`src/rtl/mem_arbiter_pkg.sv`:
```
// Shared definitions for the instruction/data cache memory arbiter:
// state encoding, requester IDs and the block geometry constants.
package mem_arbiter_pkg;

  localparam int DMEM_BLOCK_ADDR_SIZE = 28;
  localparam int DBLOCK_SIZE_BITS     = 128;

  localparam logic ARB_ID_I = 1'b0;
  localparam logic ARB_ID_D = 1'b1;

  typedef enum logic [1:0] {
    ARB_IDLE    = 2'd0,
    ARB_GRANT_I = 2'd1,
    ARB_GRANT_D = 2'd2,
    ARB_RELEASE = 2'd3
  } arb_state_e;

endpackage

```
`src/rtl/mem_arbiter_if.sv`:
```
// Bundle of the two cache-controller ports and the memory port around mem_arbiter.
// slave = the arbiter's view; master = the caches plus memory model driving it.
interface mem_arbiter_if #(
  parameter int BADDR_W = mem_arbiter_pkg::DMEM_BLOCK_ADDR_SIZE,
  parameter int BLOCK_W = mem_arbiter_pkg::DBLOCK_SIZE_BITS
);
  // Handshake: requests are levels held until the matching ready/done pulse;
  // ready/done are single-cycle pulses, seen only by the granted requester.
  logic               icRen;
  logic [BADDR_W-1:0] icBlockAddr;
  logic               icReadReady;
  logic [BLOCK_W-1:0] icDout;

  logic               dcRen;
  logic               dcWen;
  logic [BADDR_W-1:0] dcBlockAddr;
  logic [BLOCK_W-1:0] dcDin;
  logic               dcReadReady;
  logic               dcWriteDone;
  logic [BLOCK_W-1:0] dcDout;

  logic               memRen;
  logic               memWen;
  logic [BADDR_W-1:0] memBlockAddr;
  logic [BLOCK_W-1:0] memDin;
  logic               memReadReady;
  logic               memWriteDone;
  logic [BLOCK_W-1:0] memDout;

  modport slave (
    input  icRen, icBlockAddr, dcRen, dcWen, dcBlockAddr, dcDin,
           memReadReady, memWriteDone, memDout,
    output icReadReady, icDout, dcReadReady, dcWriteDone, dcDout,
           memRen, memWen, memBlockAddr, memDin
  );

  modport master (
    output icRen, icBlockAddr, dcRen, dcWen, dcBlockAddr, dcDin,
           memReadReady, memWriteDone, memDout,
    input  icReadReady, icDout, dcReadReady, dcWriteDone, dcDout,
           memRen, memWen, memBlockAddr, memDin
  );

endinterface

```
`src/rtl/mem_arbiter_arb_pick.sv`:
```
// Combinational winner select between icache and dcache requests.
// prio_id names the requester that wins when both are asking.
module arb_pick
  import mem_arbiter_pkg::*;
(
  input  logic req_i,
  input  logic req_d,
  input  logic prio_id,
  output logic win_id
);

  always_comb begin
    win_id = ARB_ID_I;
    if (req_i && req_d) begin
      win_id = prio_id;
    end else if (req_d) begin
      win_id = ARB_ID_D;
    end
  end

endmodule

```
`src/rtl/mem_arbiter.sv`:
```
// Shares the single block-wide memory port between icache and dcache miss controllers.
// MEM_ARB_ROUND_ROBIN_EN: alternate priority on contention; otherwise dcache always wins.
module mem_arbiter
  import mem_arbiter_pkg::*;
#(
  parameter int BADDR_W = DMEM_BLOCK_ADDR_SIZE,
  parameter int BLOCK_W = DBLOCK_SIZE_BITS
) (
  input  logic          clock,
  input  logic          reset,
  mem_arbiter_if.slave  bus,
  output arb_state_e    dbg_state
);

  arb_state_e         state_q, state_d;
  logic               mem_ren_q, mem_ren_d;
  logic               mem_wen_q, mem_wen_d;
  logic               op_wr_q, op_wr_d;
  logic [BADDR_W-1:0] addr_q, addr_d;
  logic [BLOCK_W-1:0] din_q, din_d;

  logic req_i, req_d;
  logic prio_id, win_id;
  logic ic_done, dc_rd_done, dc_wr_done;

  assign req_i = bus.icRen;
  assign req_d = bus.dcRen | bus.dcWen;

`ifdef MEM_ARB_ROUND_ROBIN_EN
  logic last_q, last_d;
  // The requester that did not win last time gets priority on contention.
  assign prio_id = ~last_q;
`else
  assign prio_id = ARB_ID_D;
`endif

  arb_pick u_pick (
    .req_i   (req_i),
    .req_d   (req_d),
    .prio_id (prio_id),
    .win_id  (win_id)
  );

  // Completion is qualified by owner and by latched operation, so a pulse of
  // the wrong type never reaches a requester.
  assign ic_done    = (state_q == ARB_GRANT_I) && bus.memReadReady;
  assign dc_rd_done = (state_q == ARB_GRANT_D) && !op_wr_q && bus.memReadReady;
  assign dc_wr_done = (state_q == ARB_GRANT_D) &&  op_wr_q && bus.memWriteDone;

  always_comb begin
    state_d   = state_q;
    mem_ren_d = 1'b0;
    mem_wen_d = 1'b0;
    op_wr_d   = op_wr_q;
    addr_d    = addr_q;
    din_d     = din_q;
`ifdef MEM_ARB_ROUND_ROBIN_EN
    last_d    = last_q;
`endif
    case (state_q)
      ARB_IDLE: begin
        if (req_i || req_d) begin
          if (win_id == ARB_ID_D) begin
            state_d   = ARB_GRANT_D;
            addr_d    = bus.dcBlockAddr;
            din_d     = bus.dcDin;
            op_wr_d   = bus.dcWen;
            mem_wen_d = bus.dcWen;
            mem_ren_d = ~bus.dcWen;
          end else begin
            state_d   = ARB_GRANT_I;
            addr_d    = bus.icBlockAddr;
            din_d     = '0;
            op_wr_d   = 1'b0;
            mem_ren_d = 1'b1;
          end
`ifdef MEM_ARB_ROUND_ROBIN_EN
          last_d = win_id;
`endif
        end
      end
      ARB_GRANT_I: begin
        if (ic_done) begin
          state_d = ARB_RELEASE;
        end else if (!req_i) begin
          state_d = ARB_IDLE;
        end else begin
          mem_ren_d = 1'b1;
        end
      end
      ARB_GRANT_D: begin
        if (dc_rd_done || dc_wr_done) begin
          state_d = ARB_RELEASE;
        end else if (!req_d) begin
          state_d = ARB_IDLE;
        end else begin
          mem_ren_d = ~op_wr_q;
          mem_wen_d = op_wr_q;
        end
      end
      default: begin
        state_d = ARB_IDLE;
      end
    endcase
  end

  always_ff @(posedge clock or negedge reset) begin
    if (!reset) begin
      state_q   <= ARB_IDLE;
      mem_ren_q <= 1'b0;
      mem_wen_q <= 1'b0;
      op_wr_q   <= 1'b0;
      addr_q    <= '0;
      din_q     <= '0;
`ifdef MEM_ARB_ROUND_ROBIN_EN
      last_q    <= ARB_ID_I;
`endif
    end else begin
      state_q   <= state_d;
      mem_ren_q <= mem_ren_d;
      mem_wen_q <= mem_wen_d;
      op_wr_q   <= op_wr_d;
      addr_q    <= addr_d;
      din_q     <= din_d;
`ifdef MEM_ARB_ROUND_ROBIN_EN
      last_q    <= last_d;
`endif
    end
  end

  assign bus.memRen       = mem_ren_q;
  assign bus.memWen       = mem_wen_q;
  assign bus.memBlockAddr = addr_q;
  assign bus.memDin       = din_q;
  assign bus.icReadReady  = ic_done;
  assign bus.dcReadReady  = dc_rd_done;
  assign bus.dcWriteDone  = dc_wr_done;
  assign bus.icDout       = bus.memDout;
  assign bus.dcDout       = bus.memDout;
  assign dbg_state        = state_q;

endmodule

```
`src/flat_wrapper.sv`:
```
// flat-port wrapper written by rule: the top's interface ports become plain ports
module mem_arbiter_flat import mem_arbiter_pkg::*;
#(
  parameter int BADDR_W = DMEM_BLOCK_ADDR_SIZE,
  parameter int BLOCK_W = DBLOCK_SIZE_BITS
)
  (clock, reset, dbg_state, bus_icRen, bus_icBlockAddr, bus_dcRen, bus_dcWen, bus_dcBlockAddr, bus_dcDin, bus_memReadReady, bus_memWriteDone, bus_memDout, bus_icReadReady, bus_icDout, bus_dcReadReady, bus_dcWriteDone, bus_dcDout, bus_memRen, bus_memWen, bus_memBlockAddr, bus_memDin);
  mem_arbiter_if #(.BADDR_W(BADDR_W), .BLOCK_W(BLOCK_W)) bus_i ();
  input  logic clock;
  input  logic reset;
  output arb_state_e dbg_state;
  input wire logic [$bits(bus_i.icRen)-1:0] bus_icRen;
  input wire logic [$bits(bus_i.icBlockAddr)-1:0] bus_icBlockAddr;
  input wire logic [$bits(bus_i.dcRen)-1:0] bus_dcRen;
  input wire logic [$bits(bus_i.dcWen)-1:0] bus_dcWen;
  input wire logic [$bits(bus_i.dcBlockAddr)-1:0] bus_dcBlockAddr;
  input wire logic [$bits(bus_i.dcDin)-1:0] bus_dcDin;
  input wire logic [$bits(bus_i.memReadReady)-1:0] bus_memReadReady;
  input wire logic [$bits(bus_i.memWriteDone)-1:0] bus_memWriteDone;
  input wire logic [$bits(bus_i.memDout)-1:0] bus_memDout;
  output wire logic [$bits(bus_i.icReadReady)-1:0] bus_icReadReady;
  output wire logic [$bits(bus_i.icDout)-1:0] bus_icDout;
  output wire logic [$bits(bus_i.dcReadReady)-1:0] bus_dcReadReady;
  output wire logic [$bits(bus_i.dcWriteDone)-1:0] bus_dcWriteDone;
  output wire logic [$bits(bus_i.dcDout)-1:0] bus_dcDout;
  output wire logic [$bits(bus_i.memRen)-1:0] bus_memRen;
  output wire logic [$bits(bus_i.memWen)-1:0] bus_memWen;
  output wire logic [$bits(bus_i.memBlockAddr)-1:0] bus_memBlockAddr;
  output wire logic [$bits(bus_i.memDin)-1:0] bus_memDin;
  assign bus_i.icRen = bus_icRen;
  assign bus_i.icBlockAddr = bus_icBlockAddr;
  assign bus_i.dcRen = bus_dcRen;
  assign bus_i.dcWen = bus_dcWen;
  assign bus_i.dcBlockAddr = bus_dcBlockAddr;
  assign bus_i.dcDin = bus_dcDin;
  assign bus_i.memReadReady = bus_memReadReady;
  assign bus_i.memWriteDone = bus_memWriteDone;
  assign bus_i.memDout = bus_memDout;
  assign bus_icReadReady = bus_i.icReadReady;
  assign bus_icDout = bus_i.icDout;
  assign bus_dcReadReady = bus_i.dcReadReady;
  assign bus_dcWriteDone = bus_i.dcWriteDone;
  assign bus_dcDout = bus_i.dcDout;
  assign bus_memRen = bus_i.memRen;
  assign bus_memWen = bus_i.memWen;
  assign bus_memBlockAddr = bus_i.memBlockAddr;
  assign bus_memDin = bus_i.memDin;
  mem_arbiter #(.BADDR_W(BADDR_W), .BLOCK_W(BLOCK_W)) u_core (.clock(clock), .reset(reset), .bus(bus_i), .dbg_state(dbg_state));
endmodule
```
`config.mk`:
```
export PLATFORM = asap7
export DESIGN_NAME = mem_arbiter_flat
export DESIGN_NICKNAME = d
export VERILOG_FILES = /design/src/rtl/mem_arbiter_pkg.sv /design/src/rtl/mem_arbiter_if.sv /design/src/rtl/mem_arbiter_arb_pick.sv /design/src/rtl/mem_arbiter.sv /design/src/flat_wrapper.sv
export SDC_FILE = /design/constraint.sdc
export NUM_CORES = 1
export LEC_CHECK = 0
export ABC_AREA = 1
export BUFFER_PORTS_ARGS = -buffer_cell BUFx2_ASAP7_75t_R
export CAP_MARGIN = 0
export CORE_AREA = 1 1 24.3 24.5
export CORNER = BC
export CTS_BUF_LIST = BUFx4_ASAP7_75t_R
export DETAILED_ROUTE_END_ITERATION = 16
export DIE_AREA = 0 0 25.3 25.5
export GPL_ROUTABILITY_DRIVEN = 0
export PLACE_DENSITY_LB_ADDON = 0.3
export SYNTH_ARGS = -nofsm -noshare
export SYNTH_HDL_FRONTEND = slang
export SYNTH_SLANG_ARGS = --single-unit
```
`constraint.sdc`:
```
# times in ps, capacitances in fF
create_clock -name clock -period 150 [get_ports clock]
set_clock_uncertainty 5 [all_clocks]
set_input_delay 30 -clock clock [delete_from_list [all_inputs] [get_ports clock]]
set_output_delay 30 -clock clock [all_outputs]
set_load 1 [all_outputs]
```
==> results of run 1 <==
## power breakdown
group / total, mW / internal (mW) / switching (mW)
registers: 2.96 / 2.68 / 0.284
clock network: 0.968 / 0.369 / 0.599
logic: 6.18 / 3.76 / 2.43
total: 10.1 / 6.80 / 3.31
## worst paths after layout
path,from,end,slack [ps],cells after the start
max in group asynchronous,reset,u_core.bus.memDin[83],92,4
worst min-delay path,bus_dcDin[77],u_core.bus.memDin[77],10,5
worst max-delay path,u_core.dbg_state[1],bus_dcWriteDone,-64,6
worst max register to register,u_core.dbg_state[1],u_core.bus.memBlockAddr[16],-40,7
min in group asynchronous,reset,u_core.bus.memDin[112],13,4
worst min register to register,u_core.bus.memBlockAddr[15],u_core.bus.memBlockAddr[15],34,1
## per-layer routing
metal	wire length, um	track usage	vias up
M6	92	0.0178	0
M4	541	0.0383	422
M1	-	-	4319
M2	1470	0.152	6045
M5	287	0.0287	179
M7	0	0	-
M3	1700	0.120	885
## kinds of logic after synthesis
| logic type | count (synthesis) | synth area share |
|---|---|---|
| AND/OR/NAND/NOR | 79 | 0.0579 |
| buffers and inverters | 465 | 0.240 |
| flip-flops | 161 | 0.497 |
| AO/OA/AOI/OAI | 193 | 0.206 |
| other | 1 | 0.000356 |
## per-stage QoR
step / util / area, um2 / worst slack, ps
4_1_cts: 0.342 / 185 / -69.7
3_3_place_gp: 0.268 / 145 / -22.1
2_1_floorplan: - / 130 / -16.8
5_1_grt: 0.379 / 205 / -74.5
3_5_place_dp: 0.268 / 145 / -24.5
6_report: 0.379 / 205 / -63.7
## cell usage in the layout, fill, tap and decap left out, drive strengths merged
cell type	Yosys	routed
NOR2	11	11
NAND2	64	64
AND2	2	2
DFFASRHQN	161	161
AOI21	3	3
NOR3	1	1
OR4	1	1
AO22	128	128
INV	169	179
OAI21	31	31
AO21	30	30
OAI22	1	1
TIEHI	1	161
BUF	296	1095
## flip-flops by register name, indices dropped and copies added (netlist names)
| name | count |
|---|---|
| u_core.bus.memWen | 1 |
| u_core.bus.memRen | 1 |
| u_core.bus.memDin | 128 |
| u_core.op_wr_q | 1 |
| u_core.dbg_state | 2 |
| u_core.bus.memBlockAddr | 28 |
## repair_timing
| item | CTS | global route |
|---|---|---|
| setup buffers | 90 | 57 |
| pin swaps | 5 | 4 |
| gates cloned | 18 | 0 |
| hold endpoints to repair | 289 | 157 |
| gates resized for setup | 250 | 12 |
| setup endpoints to repair | 321 | 324 |
| hold buffers | 297 | 207 |
## critical path: cells and delay by family, from the launching register on
family,cells,cell delay [ps]
flip-flops,1,45
buffers and inverters,4,54
AND/OR/NAND/NOR,2,16
## cell type report
cell class / count / share of cell area
Clock buffer: 21 / 0.0105
Clock inverter: 10 / 0.00384
Inverter: 169 / 0.0368
Multi-Input combinational cell: 272 / 0.160
Sequential cell: 161 / 0.298
Tap cell: 172 / 0.0245
Tie cell: 161 / 0.0343
Timing Repair Buffer: 1074 / 0.433
==> run summary, run 1 <==
The flow ran to the end, but the final reports show violations. The checks that failed: negative setup slack. Traced cell by cell, the critical path runs through BUFx3 > INVx3 > NAND2x2 > BUFx6f > NOR2x2 > BUFx3. The number of global-route vias before repair is 10124, and the warning count from the yosys run is 1. The tools report the total track usage as 0.0702. Average instance area after synthesis: 0.137 um2. The tools report the length of the first detailed-routing pass in iterations as 4. At the pin with the least slew margin, the transition time is 71.3 ps.

The first global-routing pass estimated 5570 um of wire. The run gives 86 as the number of core rows. For the post-route total power, the log shows 10.1 mW. The flop and latch count out of synthesis came out at 161.

The run gives 4680 MHz as the upper clock frequency limit. The floorplan step defined a die boundary enclosing 645 um2. In this run the worst path has a maximum fanout of 3.

Summing every instance area after synthesis gives 123 um2. The final sum of negative setup slack was -7365 ps; the static leakage power was 105 nW. Clock tree synthesis selected as its root buffer the cell BUFx4.

For this block, the initial DRC count from the detailed router was 158. The run gives 0 as the number of nets with antenna violations after detailed routing. Among all stages on the critical path, the largest delay is contributed by DFFASRHQNx1. For this design the ratio of total power to cell area is 49300 nW/um2. The delay of the slowest cell on the worst path was 45 ps; the fraction of layout instances using a drive strength above 1 was 0.667.

The number of I/O port buffers was 353; the slack of the critical path was -63.7 ps. Area share of the largest cell type after synthesis: 0.497. The number of vias in the routed layout is 11850, and the final worst hold slack is 10.1 ps. Across the VDD grid, the largest voltage drop is 10.2 mV. The total overflow left after global routing is 0. The layout has 2365 filler cells. The commonest cells after synthesis are BUFx2, INVx1, DFFASRHQNx1. The tools report the data arrival time at the worst-slack endpoint as 179 ps. The worst setup path is launched from a flop. The detailed placer's ending HPWL is 2600 um, and the number of DRC violations after detailed routing is 0. The total count of hold-check failures in the final report is 0. The tools report the effective utilization at floorplan as 0.227. Kind of end point of the critical path: an output port.

The die is 25.3 um wide. The most repeated cell in the gate-level netlist after synthesis was BUFx2. Setup repair after global routing could not meet its margin everywhere.

The tightest min-delay check is of the input pin to flop type. The tools report the number of H-tree levels as 4. The setup path with the least slack is of type flop to output port. In the synthesized netlist the dominant register cell turns out to be DFFASRHQNx1. The net count of the finished layout is 2175. The tools report the non-filler instance count after layout as 2040.

The required time of the worst setup path is 115 ps, and the number of maximum-capacitance violations is 0. Counting every sink on the clock net gives 161. The repair_antennas step left the layout with diodes totalling 0.

The cell type with the highest aggregate area in the netlist is DFFASRHQNx1. Counting I/O delays and the setup requirement, the final critical path takes 214 ps. After detailed placement, the design holds a cell count of 1344.

The ratio of final minimum period to clock period works out to 1.42. The relative slew slack is 0.777. Among the stages of the critical path, the cell type that occurs most often is BUFx3. For the sequential-to-total area share from yosys stat, the log shows 0.497. Entering global routing, the biggest net connects 33 pins. By area the synthesized netlist is led by DFFASRHQNx1, BUFx2, AO22x2. Relative to the synthesized area, the layout overhead comes to 66.8%. The core region is 540 um2.

For the final count of pins violating max slew, the log shows 0. The number of CTS-inserted buffers was 17; the count of endpoints failing setup in the final report was 324. The clock input transition at the sequential cells of the worst setup and hold paths works out to 22 ps.

Synthesis produced 899 cells. After detailed routing, the average wire length per cell comes to 2.01 um. Clock latency on the worst-skew pair, taken at its later pin, is 60 ps.

The aggregate routed wire length was 4090 um; the overall die height was 25.5 um. Pin placement for this block handled 738 I/O pins. The share of async-settable or async-resettable flops after synthesis is 1.00, and the average vias per placed instance is 5.81. The netlist uses 22 different library cells. In the final layout, the multi-input gates occupy 32.8 um2.

TritonCTS built the clock tree. No sink is reached through more buffers than the 2 on the longest clock path. The flip-flop and latch area came out at 61.0 um2.
(Power assumes the default switching activity.)
==> run 2, diff against run 1 <==
--- a/config.mk
+++ b/config.mk
@@ -13,8 +13,10 @@
 export CTS_BUF_LIST = BUFx4_ASAP7_75t_R
 export DETAILED_ROUTE_END_ITERATION = 16
 export DIE_AREA = 0 0 25.3 25.5
-export GPL_ROUTABILITY_DRIVEN = 0
+export GPL_ROUTABILITY_DRIVEN = 1
+export MAX_ROUTING_LAYER = M5
 export PLACE_DENSITY_LB_ADDON = 0.3
+export SLEW_MARGIN = 20
 export SYNTH_ARGS = -nofsm -noshare
 export SYNTH_HDL_FRONTEND = slang
 export SYNTH_SLANG_ARGS = --single-unit
==> run 2 against run 1 <==
  * Design area is 3.1% higher
  * Sequential share of layout area decreased by 0.88 points
  * Flip-flop and latch count unchanged
  * The flow still finishes with violations (negative setup slack)
  * Combinational power grew 9.2%
  * Worst hold slack got worse by 3.1 ps
  * Cell count grew 0.69%
  * Critical path type unchanged
  * Non-clock buffer count increased by 13
  * Largest cell class unchanged
==> run summary, run 2 (same netlist as run 1, synthesis figures left out) <==
The number of flip-flops under the largest register name is 128 (unchanged), and the aggregate routed wire length is 4150 um (was 4090 um). For the count of endpoints failing setup in the final report, the log shows 324 (unchanged). The kind of start point of the critical path is a flop (unchanged).

The final count of pins violating max slew was 0 (unchanged). The area enclosed by the die boundary is 645 um2 (unchanged). The overall die height is 25.5 um (unchanged), and the number of nets with antenna violations after detailed routing is 0 (unchanged). The effective utilization at floorplan is 0.227 (unchanged). Setup repair after global routing could not meet its margin everywhere. The largest net degree at the start of global routing was 33 (unchanged). The number of sinks on the clock net was 161 (unchanged). Number of core rows: 86 (unchanged). The maximum buffer depth of the clock tree is 2 (unchanged). The number of I/O port buffers works out to 353 (unchanged). The tools report the static leakage power as 112 nW (was 105 nW).

The type of the most critical hold path was input pin to flop (unchanged). The number of global-route vias before repair is 10271 (was 10124). The detailed placer's ending HPWL is 2620 um (was 2600 um), and the M2 capacity usage during global routing is 0.154 (was 0.152). The tools report the number of vias in the routed layout as 11801 (was 11850). For the length of the first detailed-routing pass in iterations, the log shows 4 (unchanged). Power density over the cells: 50600 nW/um2 (was 49300 nW/um2).

The violation count after the first detailed-route iteration is 114 (was 158), and the data arrival time at the worst-slack endpoint is 174 ps (was 179 ps). Violated checks: negative setup slack (unchanged). The clock input transition at the sequential cells of the worst setup and hold paths was 21 ps (was 22 ps); the layout net count was 2188 (was 2175).

Most frequent standard cell in the layout excluding fill and tap cells: BUFx2 (unchanged). The post-route total power was 10.7 mW (was 10.1 mW); the highest ir drop seen on vdd was 9.79 mV (was 10.2 mV). The final worst hold slack is 7.03 ps (was 10.1 ps). Ratio of final minimum period to clock period: 1.39 (was 1.42). The total count of hold-check failures in the final report is 0 (unchanged), and the area of the core is 540 um2 (unchanged). The average wire per cell in the routed design works out to 2.02 um (was 2.01 um). Leading cell types in the layout, fill and taps excluded: BUFx2, BUFx3, INVx1 (unchanged). The run finished, with violations left. The tools report the number of H-tree levels as 4 (unchanged). The kind of end point of the critical path is an output port (unchanged). Layer with the highest usage: M2 (unchanged). For the number of CTS-inserted buffers, the log shows 17 (unchanged). For the upper clock frequency limit, the log shows 4790 MHz (was 4680 MHz). The cell at the root of the clock tree is BUFx4 (unchanged). Fraction of layout instances using a drive strength above 1: 0.670 (was 0.667). The logs give 0.122 (was 0.120) for the global routing usage on M3 and -58.8 ps (was -63.7 ps) for the slack of the critical path. For the number of DRC violations after detailed routing, the log shows 0 (unchanged).

Area added between synthesis and finish: 71.9% (was 66.8%). The total track usage was 0.0925 (was 0.0702). The remaining global-route overflow was 0 (unchanged); the measured slew at the worst slew-check pin was 65.5 ps (was 71.3 ps).

The required time of the worst setup path is 115 ps (about the same), and the width of the chip is 25.3 um (unchanged). The top-level I/O count was 738 (unchanged). The average vias per placed instance came out at 5.75 (was 5.81). The maximum fanout along the worst path works out to 3 (unchanged). The path type of the worst setup path is flop to output port (unchanged). Routability-driven placement finished with a final weighted congestion of 0.624.

The run gives 0.795 (was 0.777) as the relative slew slack. TritonCTS built the clock tree. The shortest period the worst path allows is 209 ps (was 214 ps), and the number of maximum-capacitance violations is 0 (unchanged).

For the number of diodes added for antenna fixing, the log shows 0 (unchanged). Clock latency reported for the late side of the worst-skew pair: 60 ps (about the same). The wire length of the first global-routing pass was 5670 um (was 5570 um); the M4 usage in global routing was 0.0470 (was 0.0383).
==> run 2: power by group <==
part	total (mW)	switching, mW	internal [mW]
logic	6.75	2.55	4.20
registers	2.96	0.284	2.67
clock network	0.980	0.628	0.352
==> run 2: worst max-delay path, stage by stage, from the launching register on <==
cell and delay [ps]:
DFFASRHQNx1 45, BUFx3 18, INVx3 7, NAND2x2 8
BUFx6f 15, NOR2x2 8, BUFx3 13
==> run 2: per-layer routing <==
layer	part of all wire	up-vias	wire length (um)
M7	0	-	0
M6	0	0	0
M5	0.069	0	287
M4	0.14	585	592
M3	0.43	776	1760
M2	0.36	6094	1510
M1	-	4346	-
==> run 2: through the flow <==
stage                     cell area [um2]  setup WS (ps)  utilization  TNS (ps)  cells
after CTS                             189          -71.1        0.350     -7931   1790
after global placement                145          -20.9        0.268     -2606   1343
after floorplan                       130          -16.8            -     -2408   1059
after detailed placement              145          -22.1        0.268     -2835   1343
final                                 211          -58.8        0.391     -7370   2054
after global routing                  211          -71.4        0.391    -10079   2054
==> run 2: cell type report <==
type                    instances  area, um2
fillers                      2309        329
inverters                     169       7.55
clock inverters                13       1.27
flip-flops and latches        161       61.0
multi-input cells             272       32.9
tie cells                     161       7.04
clock buffers                  19       1.94
repair buffers               1087       94.6
well taps                     172       5.02
==> run 2: final timing paths <==
path | startpoint | to | slack [ps] | cells past startpoint
max in group asynchronous | reset | u_core.bus.memDin[80] | 96 | 4
worst max register to register | u_core.dbg_state[0] | u_core.bus.memDin[120] | -39 | 8
worst min-delay path | bus_memWriteDone | u_core.dbg_state[0] | 7 | 7
worst max-delay path | u_core.dbg_state[1] | bus_dcWriteDone | -59 | 6
min in group asynchronous | reset | u_core.bus.memDin[17] | 9 | 4
worst min register to register | u_core.bus.memBlockAddr[3] | u_core.bus.memBlockAddr[3] | 33 | 1
==> run 2: repair_timing <==
item / 4_1_cts / 5_1_grt
setup buffers: 93 / 66
pin swaps: 71 / 14
endpoints found under the hold margin: 289 / 157
hold buffers: 299 / 204
cloned: 24 / 0
resized for setup: 289 / 29
setup endpoints to repair: 322 / 324
